==> src/rtl/shift_pkg.sv <==
// Shared definitions for the universal shift register.
//   sr_mode_e    : 3-bit operation code applied on each step
//   is_shift_op  : true for the four modes that advance the frame counter
package shift_pkg;

    typedef enum logic [2:0] {
        SR_HOLD = 3'b000,
        SR_SHL  = 3'b001,
        SR_SHR  = 3'b010,
        SR_ROL  = 3'b011,
        SR_ROR  = 3'b100,
        SR_LOAD = 3'b101,
        SR_CLR  = 3'b110,
        SR_RSVD = 3'b111
    } sr_mode_e;

    function automatic logic is_shift_op(input sr_mode_e m);
        return (m == SR_SHL) || (m == SR_SHR) || (m == SR_ROL) || (m == SR_ROR);
    endfunction

endpackage

==> src/rtl/btn_debounce.sv <==
// Button conditioning: two-FF synchroniser, stability debouncer and rising-edge pulse.
//   i_clk    : system clock
//   i_rst    : synchronous active-high reset; discards any partially debounced press
//   i_btn    : raw asynchronous button
//   o_rise   : one-cycle pulse when the debounced level goes 0 -> 1
module btn_debounce #(
    parameter int unsigned DEBOUNCE_CYCLES = 1_000_000
) (
    input  logic i_clk,
    input  logic i_rst,
    input  logic i_btn,
    output logic o_rise
);

    localparam int unsigned CntW = (DEBOUNCE_CYCLES > 1) ? $clog2(DEBOUNCE_CYCLES) : 1;
    localparam logic [CntW-1:0] CntMax = CntW'(DEBOUNCE_CYCLES - 1);

    logic [1:0]      r_sync;
    logic            r_level;
    logic            r_level_prev;
    logic [CntW-1:0] r_cnt;

    always_ff @(posedge i_clk) begin
        if (i_rst) begin
            r_sync       <= 2'b00;
            r_level      <= 1'b0;
            r_level_prev <= 1'b0;
            r_cnt        <= '0;
        end else begin
            r_sync       <= {r_sync[0], i_btn};
            r_level_prev <= r_level;
            // Count consecutive cycles of disagreement; any agreement restarts the count.
            if (r_sync[1] == r_level) begin
                r_cnt <= '0;
            end else if (r_cnt == CntMax) begin
                r_level <= r_sync[1];
                r_cnt   <= '0;
            end else begin
                r_cnt <= r_cnt + CntW'(1);
            end
        end
    end

    assign o_rise = r_level & ~r_level_prev;

endmodule

==> src/rtl/shift_register_universal.sv <==
// Universal shift register stepped either by a debounced button or a free-running prescaler.
//   i_clk          : system clock
//   i_rst          : synchronous active-high reset
//   i_btn          : raw step button
//   i_auto_en      : 1 = step on prescaler tick (button ignored), 0 = step on button press
//   i_mode         : operation applied on each step (see shift_pkg::sr_mode_e)
//   i_serial_in    : bit entering on shift operations
//   i_par_in       : parallel load value
//   o_q            : register contents
//   o_serial_out   : last bit shifted or rotated out
//   o_frame_done   : one-cycle pulse when WIDTH shift/rotate steps have completed
module shift_register_universal
    import shift_pkg::*;
#(
    parameter int unsigned WIDTH           = 8,
    parameter int unsigned DEBOUNCE_CYCLES = 1_000_000,
    parameter int unsigned TICK_DIV        = 50_000_000
) (
    input  logic             i_clk,
    input  logic             i_rst,
    input  logic             i_btn,
    input  logic             i_auto_en,
    input  logic [2:0]       i_mode,
    input  logic             i_serial_in,
    input  logic [WIDTH-1:0] i_par_in,
    output logic [WIDTH-1:0] o_q,
    output logic             o_serial_out,
    output logic             o_frame_done
);

    localparam int unsigned TickW = $clog2(TICK_DIV);
    localparam int unsigned FcW   = $clog2(WIDTH);
    localparam logic [TickW-1:0] TickMax = TickW'(TICK_DIV - 1);
    localparam logic [FcW-1:0]   FcMax   = FcW'(WIDTH - 1);

    logic             w_btn_rise;
    logic             w_tick;
    logic             w_step;
    sr_mode_e         w_mode;

    logic [TickW-1:0] r_tick_cnt;
    logic [WIDTH-1:0] r_q;
    logic             r_serial_out;
    logic             r_frame_done;
    logic [FcW-1:0]   r_fc;

    btn_debounce #(
        .DEBOUNCE_CYCLES (DEBOUNCE_CYCLES)
    ) u_btn_debounce (
        .i_clk  (i_clk),
        .i_rst  (i_rst),
        .i_btn  (i_btn),
        .o_rise (w_btn_rise)
    );

    // Prescaler free-runs regardless of i_auto_en so toggling the source keeps its phase.
    always_ff @(posedge i_clk) begin
        if (i_rst) begin
            r_tick_cnt <= '0;
        end else if (r_tick_cnt == TickMax) begin
            r_tick_cnt <= '0;
        end else begin
            r_tick_cnt <= r_tick_cnt + TickW'(1);
        end
    end

    assign w_tick = (r_tick_cnt == TickMax);
    assign w_step = i_auto_en ? w_tick : w_btn_rise;
    assign w_mode = sr_mode_e'(i_mode);

    always_ff @(posedge i_clk) begin
        if (i_rst) begin
            r_q          <= '0;
            r_serial_out <= 1'b0;
            r_frame_done <= 1'b0;
            r_fc         <= '0;
        end else begin
            r_frame_done <= 1'b0;
            if (w_step) begin
                case (w_mode)
                    SR_SHL: begin
                        r_q          <= {r_q[WIDTH-2:0], i_serial_in};
                        r_serial_out <= r_q[WIDTH-1];
                    end
                    SR_SHR: begin
                        r_q          <= {i_serial_in, r_q[WIDTH-1:1]};
                        r_serial_out <= r_q[0];
                    end
                    SR_ROL: begin
                        r_q          <= {r_q[WIDTH-2:0], r_q[WIDTH-1]};
                        r_serial_out <= r_q[WIDTH-1];
                    end
                    SR_ROR: begin
                        r_q          <= {r_q[0], r_q[WIDTH-1:1]};
                        r_serial_out <= r_q[0];
                    end
                    SR_LOAD: begin
                        r_q  <= i_par_in;
                        r_fc <= '0;
                    end
                    SR_CLR: begin
                        r_q  <= '0;
                        r_fc <= '0;
                    end
                    default: begin
                        // SR_HOLD and SR_RSVD leave everything unchanged.
                    end
                endcase

                if (is_shift_op(w_mode)) begin
                    if (r_fc == FcMax) begin
                        r_fc         <= '0;
                        r_frame_done <= 1'b1;
                    end else begin
                        r_fc <= r_fc + FcW'(1);
                    end
                end
            end
        end
    end

    assign o_q          = r_q;
    assign o_serial_out = r_serial_out;
    assign o_frame_done = r_frame_done;

endmodule

==> config.mk <==
export PLATFORM = ihp-sg13g2
export DESIGN_NAME = shift_register_universal
export DESIGN_NICKNAME = d
export VERILOG_FILES = /design/src/rtl/shift_pkg.sv /design/src/rtl/btn_debounce.sv /design/src/rtl/shift_register_universal.sv
export SDC_FILE = /design/constraint.sdc
export NUM_CORES = 1
export LEC_CHECK = 0
export BUFFER_PORTS_ARGS = -buffer_cell sg13g2_buf_2
export CAP_MARGIN = 5
export CORE_MARGIN = 22
export CORE_UTILIZATION = 55
export CTS_BUF_LIST = sg13g2_buf_2 sg13g2_buf_4 sg13g2_buf_8
export DETAILED_ROUTE_END_ITERATION = 7
export PLACE_DENSITY_LB_ADDON = 0.08
export SYNTH_ARGS = -nofsm -noshare
export SYNTH_HDL_FRONTEND = slang
export SYNTH_HIERARCHICAL = 1
export SYNTH_SLANG_ARGS = --single-unit
==> constraint.sdc <==
create_clock -name i_clk -period 4 [get_ports i_clk]
set_input_delay 0.8 -clock i_clk [delete_from_list [all_inputs] [get_ports i_clk]]
set_output_delay 0.8 -clock i_clk [all_outputs]
set_load 0.005 [all_outputs]
==> flow_metrics.env, run 1 <==
export IMPL_outcome="finished, violations left"
export IMPL_violations="fanout limit"
export IMPL_synth_area_top_cells="dfrbpq_1 50%, nor2_1 5.4%, xor2_1 5.1%"
export IMPL_h_tree_depth=4
export IMPL_core_area_sq_um=10800
export IMPL_max_cap_viol_count=0
export IMPL_fin_cells=466
export IMPL_post_cts_setup_buffers=0
export IMPL_muxShareOfSynthArea_pct=3.50
export IMPL_vias_per_cell=5.58
export IMPL_start_util_pct=57.5
export IMPL_yosys_area_share_simple_pct=26.6
export IMPL_overflow=0
export IMPL_synth_area_sq_um=6230
export IMPL_die_height_um=150
export IMPL_synth_compound_area_share_pct=5.97
export IMPL_syn_area_per_cell_sq_um=17.1
export IMPL_cts_hold_repair_buffers=0
export IMPL_dr_pass1_iters=6
export IMPL_cts_num_sinks=63
export IMPL_clock_latency_ns=0.33
export IMPL_drt_first_iter_violations=144
export IMPL_metal4WireLength_um=206
export IMPL_start_kind="input port"
export IMPL_place_hpwl_um=7150
export IMPL_ys_warn_count=4
export IMPL_cts_resized_gates=0
export IMPL_antenna_found_initial=0
export IMPL_clock_fmax_ghz=0.603
export IMPL_crit_required_ns=4.21
export IMPL_cpPeakStageDelay_ns=0.23
export IMPL_slowest_stage="buf_1"
export IMPL_n_antenna_cell=0
export IMPL_wirelength_um=9360
export IMPL_yosysTopAreaCell="dfrbpq_1"
export IMPL_wire_per_inst_um=20.1
export IMPL_synth_comb_area_leader="simple AND/OR/NAND/NOR gates"
export IMPL_grt_usage_pct=6.08
export IMPL_cp_end_kind="flip-flop"
export IMPL_worst_pin_slew_ns=0.335
export IMPL_period_minus_slack_ns=1.66
export IMPL_route_metal3_wl_um=3630
export IMPL_synthDistinctLibCells=33
export IMPL_arrival_ns=1.87
export IMPL_synth_top_area_share_pct=49.6
export IMPL_synth_seq_cells=63
export IMPL_grt_max_degree=17
export IMPL_synth_xor_area_share_pct=10.0
export IMPL_cp_top_family="simple AND/OR/NAND/NOR gates"
export IMPL_dieArea_sq_um=22600
export IMPL_synth_cells=363
export IMPL_seq_area_frac_synth_pct=49.6
export IMPL_grt_pass1_vias=2670
export IMPL_clk_pin_slew_ns=0.03
export IMPL_slew_viol_final=0
export IMPL_port_buffer_count=25
export IMPL_synth_main_ff_cell="dfrbpq_1"
export IMPL_cts_root_buf="buf_4"
export IMPL_ys_top_cells_by_count="63 x dfrbpq_1, 46 x nor2_1, 22 x nand2_1, 22 x xor2_1, 21 x xnor2_1"
export IMPL_clk_path_buf_depth=2
export IMPL_die_width_um=150
export IMPL_drtAntennaViolNets=0
export IMPL_num_vias=2599
export IMPL_crit_buf_inv=3
export IMPL_numCtsBuffers=17
export IMPL_critPathKind="input port to flip-flop"
export IMPL_setup_viol=0
export IMPL_place_congestion=0.493
export IMPL_drive_gt1_share_pct=10.7
export IMPL_grt_pass1_wl_um=15400
export IMPL_yosysMostFrequentCell="dfrbpq_1"
export IMPL_skew_ns=0.00294
export IMPL_grt_setup_unrepaired="no"
export IMPL_relSlewSlack_pct=86.6
export IMPL_powerDensity_nw_per_um2=190
export IMPL_routedLengthmetal2_um=5520
export IMPL_dp_cells=448
export IMPL_hold_viol=0
export IMPL_drv_fanout=1
export IMPL_finish_utilization_pct=66.5
export IMPL_cts_tree="done"
export IMPL_crit_chain="buf_2, inv_1, nor4_1, and3_2, o21ai_1, buf_1, mux2_1"
export IMPL_fin_tns_setup_ns=0
export IMPL_fin_crit_sh_pct=41.4
export IMPL_ir_drop_uv=1380
export IMPL_layout_nets=483
export IMPL_crit_fanout=8
export IMPL_num_io_pins=26
export IMPL_worstHoldPathType="flip-flop to flip-flop"
export IMPL_p_leak_nw=258
export IMPL_fp_row_count=27
export IMPL_area_growth_pct=15.7
export IMPL_taps=0
export IMPL_drc=0
per-layer routing:
metal | vias up | global-route usage [%] | part of all wire, %
Metal5 | - | 0 | 0
Metal4 | 0 | 0.125 | 2.2
Metal3 | 51 | 8.56 | 39
Metal2 | 1108 | 16.7 | 59
Metal1 | 1440 | - | -
kinds of logic (layout without fill, tap and decap cells):
group / count (synthesis) / after routing
flops: 63 / 63
simple gates: 178 / 178
xor+xnor: 43 / 43
mux: 12 / 12
other cells: 2 / 63
buf+inv: 27 / 69
compound gates: 38 / 38
layout by cell type (no fill, tap or decap), drive strengths merged:
cell type  instances
inv               11
xor2              22
nand4             17
mux2              12
dfrbpq            63
nand2             22
buf               58
or4                3
a21o               2
nor2              51
nand3             15
nor3               9
nand3b             4
xnor2             21
o21ai             11
nor4              13
a221oi             1
and4               3
tiehi             63
and2               4
a21oi             16
or3                2
a22oi              8
nor2b             20
or2                2
nand2b             7
and3               6
flip-flops by register name, summed over array words and instances, names as in the netlist:
register and count:
o_serial_out 1, u_btn_debounce/r_sync 2, o_frame_done 1, o_q 8, u_btn_debounce/r_cnt 20, r_tick_cnt 26, u_btn_debounce/r_level_prev 1, u_btn_debounce/r_level 1
r_fc 3
cell type report:
class	count	area, sq um
inverters	10	54.4
clock inverters	1	5.44
repair buffers	41	343
flip-flops and latches	63	3090
clock buffers	17	392
multi-input cells	271	2870
fillers	541	3620
tie cells	63	457
metrics by stage:
| stage | hold slack [ns] | power, mW | cell area [sq um] | setup slack, ns |
|---|---|---|---|---|
| 5_1_grt | 0.276 | 1.40 | 7200 | 2.26 |
| 4_1_cts | 0.267 | 1.38 | 7200 | 2.36 |
| 3_3_place_gp | 0.248 | 0.901 | 6810 | 2.05 |
| 6_report | 0.265 | 1.37 | 7200 | 2.34 |
| 3_5_place_dp | 0.258 | 0.903 | 6810 | 2.02 |
| 2_1_floorplan | 0.243 | 0.892 | 6670 | 2.33 |
power by group:
group          switching [mW]  internal [mW]  total [mW]
Combinational          0.0239         0.0129      0.0368
Sequential            0.00228          0.856       0.859
Clock                   0.169          0.301       0.470
path summary, 6_finish.rpt:
| path | startpoint | endpoint | slack, ns | depth (start not counted) |
|---|---|---|---|---|
| setup / recovery | i_auto_en | o_q[5] | 2.34 | 7 |
| hold / removal | u_btn_debounce/r_sync[0] | u_btn_debounce/r_sync[1] | 0.26 | 1 |
| setup reg to reg | r_tick_cnt[12] | o_q[5] | 2.36 | 6 |
| hold reg to reg | u_btn_debounce/r_sync[0] | u_btn_debounce/r_sync[1] | 0.26 | 1 |
Power figures use the tool's default switching activity.
==> run 2: changes to the inputs <==
==> constraint.sdc (replaced) <==
create_clock -name i_clk -period 1.45 [get_ports i_clk]
set_input_delay 0.29 -clock i_clk [delete_from_list [all_inputs] [get_ports i_clk]]
set_output_delay 0.29 -clock i_clk [all_outputs]
set_load 0.005 [all_outputs]
==> run 2 against run 1 <==
The flow still finishes with violations (fanout limit). Final area is 1.7% higher. Utilization is 1.1 points higher. Non-clock buffer count is 13 higher. Clock power grew to 2.7 times the previous value. Clock skew hardly changed. Combinational power grew to 2.7 times the previous value. Setup slack worse by 2.3 ns. Die area stayed put. Sequential share of layout area is 0.72 points lower. Sequential power grew to 2.8 times the previous value. Critical endpoint is now o_q[4]. Critical path type is now flip-flop to flip-flop.
==> flow_metrics.env, run 2 (same netlist as run 1, synthesis figures left out) <==
export IMPL_worst_pin_slew_ns=0.291
export IMPL_cp_end_kind="flip-flop"
export IMPL_dr_pass1_iters=4
export IMPL_route_metal3_wl_um=3540
export IMPL_clk_pin_slew_ns=0.03
export IMPL_intPower_mw=3.23
export IMPL_p_leak_nw=251
export IMPL_dieArea_sq_um=22600
export IMPL_period_minus_slack_ns=1.39
export IMPL_cts_tree="done"
export IMPL_largest_register_ffs=26
export IMPL_n_antenna_cell=0
export IMPL_use_metal3_pct=8.43
export IMPL_numCtsBuffers=17
export IMPL_p_sw_mw=0.526
export IMPL_grt_pass1_wl_um=15000
export IMPL_port_buffer_count=25
export IMPL_ir_drop_uv=4790
export IMPL_gr_usage_metal4_pct=0
export IMPL_arrival_ns=1.59
export IMPL_grt_pass1_vias=2670
export IMPL_drc=0
export IMPL_critPathKind="flip-flop to flip-flop"
export IMPL_num_io_pins=26
export IMPL_outcome="finished, violations left"
export IMPL_place_hpwl_um=6860
export IMPL_skew_ns=0.00314
export IMPL_die_height_um=150
export IMPL_largest_register="r_tick_cnt"
export IMPL_hold_viol=0
export IMPL_pwr_share_comb_pct=2.7
export IMPL_drtAntennaViolNets=0
export IMPL_routedLengthmetal2_um=5190
export IMPL_fin_crit_sh_pct=95.5
export IMPL_place_congestion=0.492
export IMPL_crit_fanout=8
export IMPL_wirelength_um=9030
export IMPL_fin_cells=479
export IMPL_finish_utilization_pct=67.7
export IMPL_start_util_pct=57.5
export IMPL_taps=0
export IMPL_metal2_usage_pct=15.8
export IMPL_area_growth_pct=17.7
export IMPL_crit_required_ns=1.66
export IMPL_grt_usage_pct=5.83
export IMPL_die_width_um=150
export IMPL_drv_fanout=1
export IMPL_layout_nets=496
export IMPL_max_cap_viol_count=0
export IMPL_drt_first_iter_violations=150
export IMPL_clock_latency_ns=0.33
export IMPL_fillers=543
export IMPL_p_clk_share_pct=34.3
export IMPL_start_kind="flip-flop"
export IMPL_relSlewSlack_pct=88.4
export IMPL_final_cell_area_sq_um=7330
export IMPL_powerDensity_nw_per_um2=512
export IMPL_setup_viol=0
export IMPL_core_area_sq_um=10800
export IMPL_dpl_cell_area_sq_um=6900
export IMPL_h_tree_depth=4
export IMPL_clock_fmax_ghz=0.722
export IMPL_antenna_found_initial=0
export IMPL_metal4WireLength_um=303
export IMPL_top_usage_layer="Metal2"
export IMPL_cts_root_buf="buf_4"
export IMPL_dp_cells=459
export IMPL_fp_row_count=27
export IMPL_wire_per_inst_um=18.9
export IMPL_clk_path_buf_depth=2
export IMPL_num_vias=2580
export IMPL_pwr_share_seq_pct=63.1
export IMPL_final_cell_mix="63 x dfrbpq_1, 63 x tiehi, 46 x nor2_1"
export IMPL_switching_share_pct=14.0
export IMPL_cts_num_sinks=63
export IMPL_fin_tns_setup_ns=0
export IMPL_worstHoldPathType="input port to flip-flop"
export IMPL_slew_viol_final=0
export IMPL_drive_gt1_share_pct=12.1
export IMPL_vias_per_cell=5.39
export IMPL_overflow=0
export IMPL_grt_max_degree=17
export IMPL_violations="fanout limit"
run 2: path summary, 6_finish.rpt:
kind | start | endpoint | slack (ns) | cells past startpoint
min reg2reg | u_btn_debounce/r_sync[0] | u_btn_debounce/r_sync[1] | 0.26 | 1
max | r_tick_cnt[20] | o_q[4] | 0.06 | 6
max reg2reg | r_tick_cnt[20] | o_q[4] | 0.06 | 6
min | i_btn | u_btn_debounce/r_sync[0] | 0.11 | 2
run 2: timing repair:
item / in CTS / in global routing
setup buffers: 0 / 2
hold buffers: 0 / 0
gates resized for setup: 0 / 3
setup endpoints to repair: 0 / 11
hold endpoints to repair: 0 / 0
run 2: layout make-up:
class	instances	area [sq um]	area share (%)
clock buffer	17	392	5.35
clock inverter	1	5.44	0.0743
inverter	10	54.4	0.743
multi-input combinational	271	2880	39.3
sequential	63	3090	42.1
tie	63	457	6.24
timing repair buffer	54	455	6.21
run 2: power by group through the flow:
stage	Clock (mW)	Combinational (mW)	Sequential, mW
after detailed placement	0	0.0979	2.39
after CTS	1.32	0.0982	2.37
final	1.29	0.101	2.37
after global placement	0	0.0965	2.39
after floorplan	0	0.0710	2.39
after global routing	1.39	0.114	2.37
run 2: critical path, stage by stage, from the launching register on:
cell      delay, ns
dfrbpq_1       0.22
nand4_1        0.23
nor4_2         0.20
and3_2         0.20
o21ai_1        0.13
buf_4          0.15
mux2_1         0.14
run 2: metrics by stage:
stage | setup slack [ns] | hold WS (ns) | power, mW
final | 0.0649 | 0.114 | 3.76
after global routing | -0.0184 | 0.0858 | 3.87
after CTS | 0.0402 | 0.0992 | 3.79
after detailed placement | 0.0610 | 0.251 | 2.49
after global placement | 0.0897 | 0.250 | 2.49
after floorplan | 0.179 | 0.243 | 2.46
run 2: per-layer routing:
metal   vias up  share of wire (%)
Metal1     1464                  -
Metal2     1063                 57
Metal3       53                 39
Metal4        0                3.4
Metal5        -                  0
==> run 3: changes to the inputs <==
--- a/config.mk
+++ b/config.mk
@@ -12,6 +12,7 @@
 export CTS_BUF_LIST = sg13g2_buf_2 sg13g2_buf_4 sg13g2_buf_8
 export DETAILED_ROUTE_END_ITERATION = 7
 export PLACE_DENSITY_LB_ADDON = 0.08
+export RECOVER_POWER = 50
 export SYNTH_ARGS = -nofsm -noshare
 export SYNTH_HDL_FRONTEND = slang
 export SYNTH_HIERARCHICAL = 1
==> run 3 against run 2 <==
Clock-buffer cell count unchanged. The flow still finishes with violations (fanout limit). Utilization is 0.20 points lower. Clock skew about the same. First-iteration DRC count is 33% higher. Global-route usage stayed put. Setup slack worse by 0.0040 ns. Die area unchanged. Critical path type unchanged. Largest power group unchanged. Non-clock buffer count did not move. Register-to-register slack barely moved. Sequential cell count did not move. Critical path depth unchanged. Clock power about the same.
==> flow_metrics.env, run 3 (same netlist as run 1, synthesis figures left out) <==
export IMPL_grt_pass1_vias=2670
export IMPL_final_cell_mix="63 x dfrbpq_1, 63 x tiehi, 46 x nor2_1"
export IMPL_area_growth_pct=17.4
export IMPL_overflow=0
export IMPL_taps=0
export IMPL_clock_latency_ns=0.32
export IMPL_grt_pass1_wl_um=15000
export IMPL_crit_fanout=8
export IMPL_dpl_worst_slack_ns=0.0610
export IMPL_worstHoldPathType="input port to flip-flop"
export IMPL_drv_fanout=1
export IMPL_grt_max_degree=17
export IMPL_dieArea_sq_um=22600
export IMPL_fp_row_count=27
export IMPL_place_hpwl_um=6860
export IMPL_outcome="finished, violations left"
export IMPL_clk_path_buf_depth=2
export IMPL_cts_root_buf="buf_4"
export IMPL_violations="fanout limit"
export IMPL_arrival_ns=1.60
export IMPL_skew_ns=0.00333
export IMPL_numCtsBuffers=17
export IMPL_clock_fmax_ghz=0.720
export IMPL_num_io_pins=26
export IMPL_cts_hold_repair_buffers=0
export IMPL_finalPower_mw=3.75
export IMPL_largest_register_ffs=26
export IMPL_finish_utilization_pct=67.5
export IMPL_antenna_found_initial=0
export IMPL_core_area_sq_um=10800
export IMPL_h_tree_depth=4
export IMPL_dr_pass1_iters=4
export IMPL_cts_tree="done"
export IMPL_n_antenna_cell=0
export IMPL_wire_per_inst_um=18.8
export IMPL_critPathKind="flip-flop to flip-flop"
export IMPL_powerDensity_nw_per_um2=514
export IMPL_crit_required_ns=1.66
export IMPL_slew_viol_final=0
export IMPL_vias_per_cell=5.43
export IMPL_drtAntennaViolNets=0
export IMPL_die_width_um=150
export IMPL_layout_nets=496
export IMPL_max_cap_viol_count=0
export IMPL_hold_viol=0
export IMPL_dp_cells=459
export IMPL_ir_drop_uv=4790
export IMPL_drt_first_iter_violations=199
export IMPL_worst_pin_slew_ns=0.292
export IMPL_metal4WireLength_um=284
export IMPL_route_metal3_wl_um=3550
export IMPL_routedLengthmetal2_um=5190
export IMPL_cts_num_sinks=63
export IMPL_fillers=547
export IMPL_start_util_pct=57.5
export IMPL_p_leak_nw=251
export IMPL_layout_setup_ws_ns=0.0609
export IMPL_cp_end_kind="flip-flop"
export IMPL_num_vias=2601
export IMPL_fin_cells=479
export IMPL_fin_crit_sh_pct=95.8
export IMPL_clk_pin_slew_ns=0.03
export IMPL_fin_tns_setup_ns=0
export IMPL_grt_usage_pct=5.83
export IMPL_drive_gt1_share_pct=9.60
export IMPL_largest_register="r_tick_cnt"
export IMPL_period_minus_slack_ns=1.39
export IMPL_setup_viol=0
export IMPL_start_kind="flip-flop"
export IMPL_wirelength_um=9020
export IMPL_port_buffer_count=25
export IMPL_place_congestion=0.492
export IMPL_drc=0
export IMPL_die_height_um=150
export IMPL_relSlewSlack_pct=88.4
-- run 3: changes by cell type in the layout (fill, tap and decap cells not counted) --
cell / before / now
buf_1: 22 / 34
buf_2: 31 / 19
-- run 3: where the power goes --
part	switching, mW	total (mW)	internal (mW)
Sequential	0.00572	2.37	2.36
Combinational	0.0645	0.100	0.0358
Clock	0.454	1.28	0.830
Total	0.524	3.75	3.23
-- run 3: layout make-up --
class	instances	area [sq um]	area share, %
Timing Repair Buffer	54	434	5.93
Clock inverter	1	5.44	0.0745
Tie cell	63	457	6.26
Clock buffer	17	392	5.36
Multi-Input combinational cell	271	2880	39.4
Sequential cell	63	3090	42.2
Inverter	10	54.4	0.745
-- run 3: through the flow --
| stage | cell area [sq um] | hold slack, ns |
|---|---|---|
| 3_3_place_gp | 6900 | 0.250 |
| 4_1_cts | 7300 | 0.0992 |
| 6_report | 7310 | 0.115 |
| 3_5_place_dp | 6900 | 0.251 |
| 5_1_grt | 7310 | 0.0858 |
| 2_1_floorplan | 6670 | 0.243 |
-- run 3: worst max-delay path: stages (launching register included) --
cell      delay (ns)
dfrbpq_1        0.22
nand4_1         0.23
nor4_2          0.20
and3_2          0.20
o21ai_1         0.13
buf_4           0.15
mux2_1          0.14
-- run 3: per-layer routing --
| layer | global-route usage, % | part of all wire, % | vias to the layer above |
|---|---|---|---|
| Metal5 | 0 | 0 | - |
| Metal4 | 0 | 3.1 | 0 |
| Metal3 | 8.43 | 39 | 52 |
| Metal2 | 15.8 | 58 | 1084 |
| Metal1 | - | - | 1465 |
-- run 3: final timing paths --
kind	from	to	slack, ns	cells after the start
worst max-delay path	r_tick_cnt[20]	o_q[4]	0.06	6
worst min-delay path	i_btn	u_btn_debounce/r_sync[0]	0.11	2
worst min register to register	u_btn_debounce/r_sync[0]	u_btn_debounce/r_sync[1]	0.26	1
worst max register to register	r_tick_cnt[20]	o_q[4]	0.06	6
-- run 3: repair_timing --
| action | 4_1_cts | 5_1_grt |
|---|---|---|
| setup endpoints to repair | 0 | 11 |
| setup buffers | 0 | 2 |
| gates resized for setup | 0 | 3 |
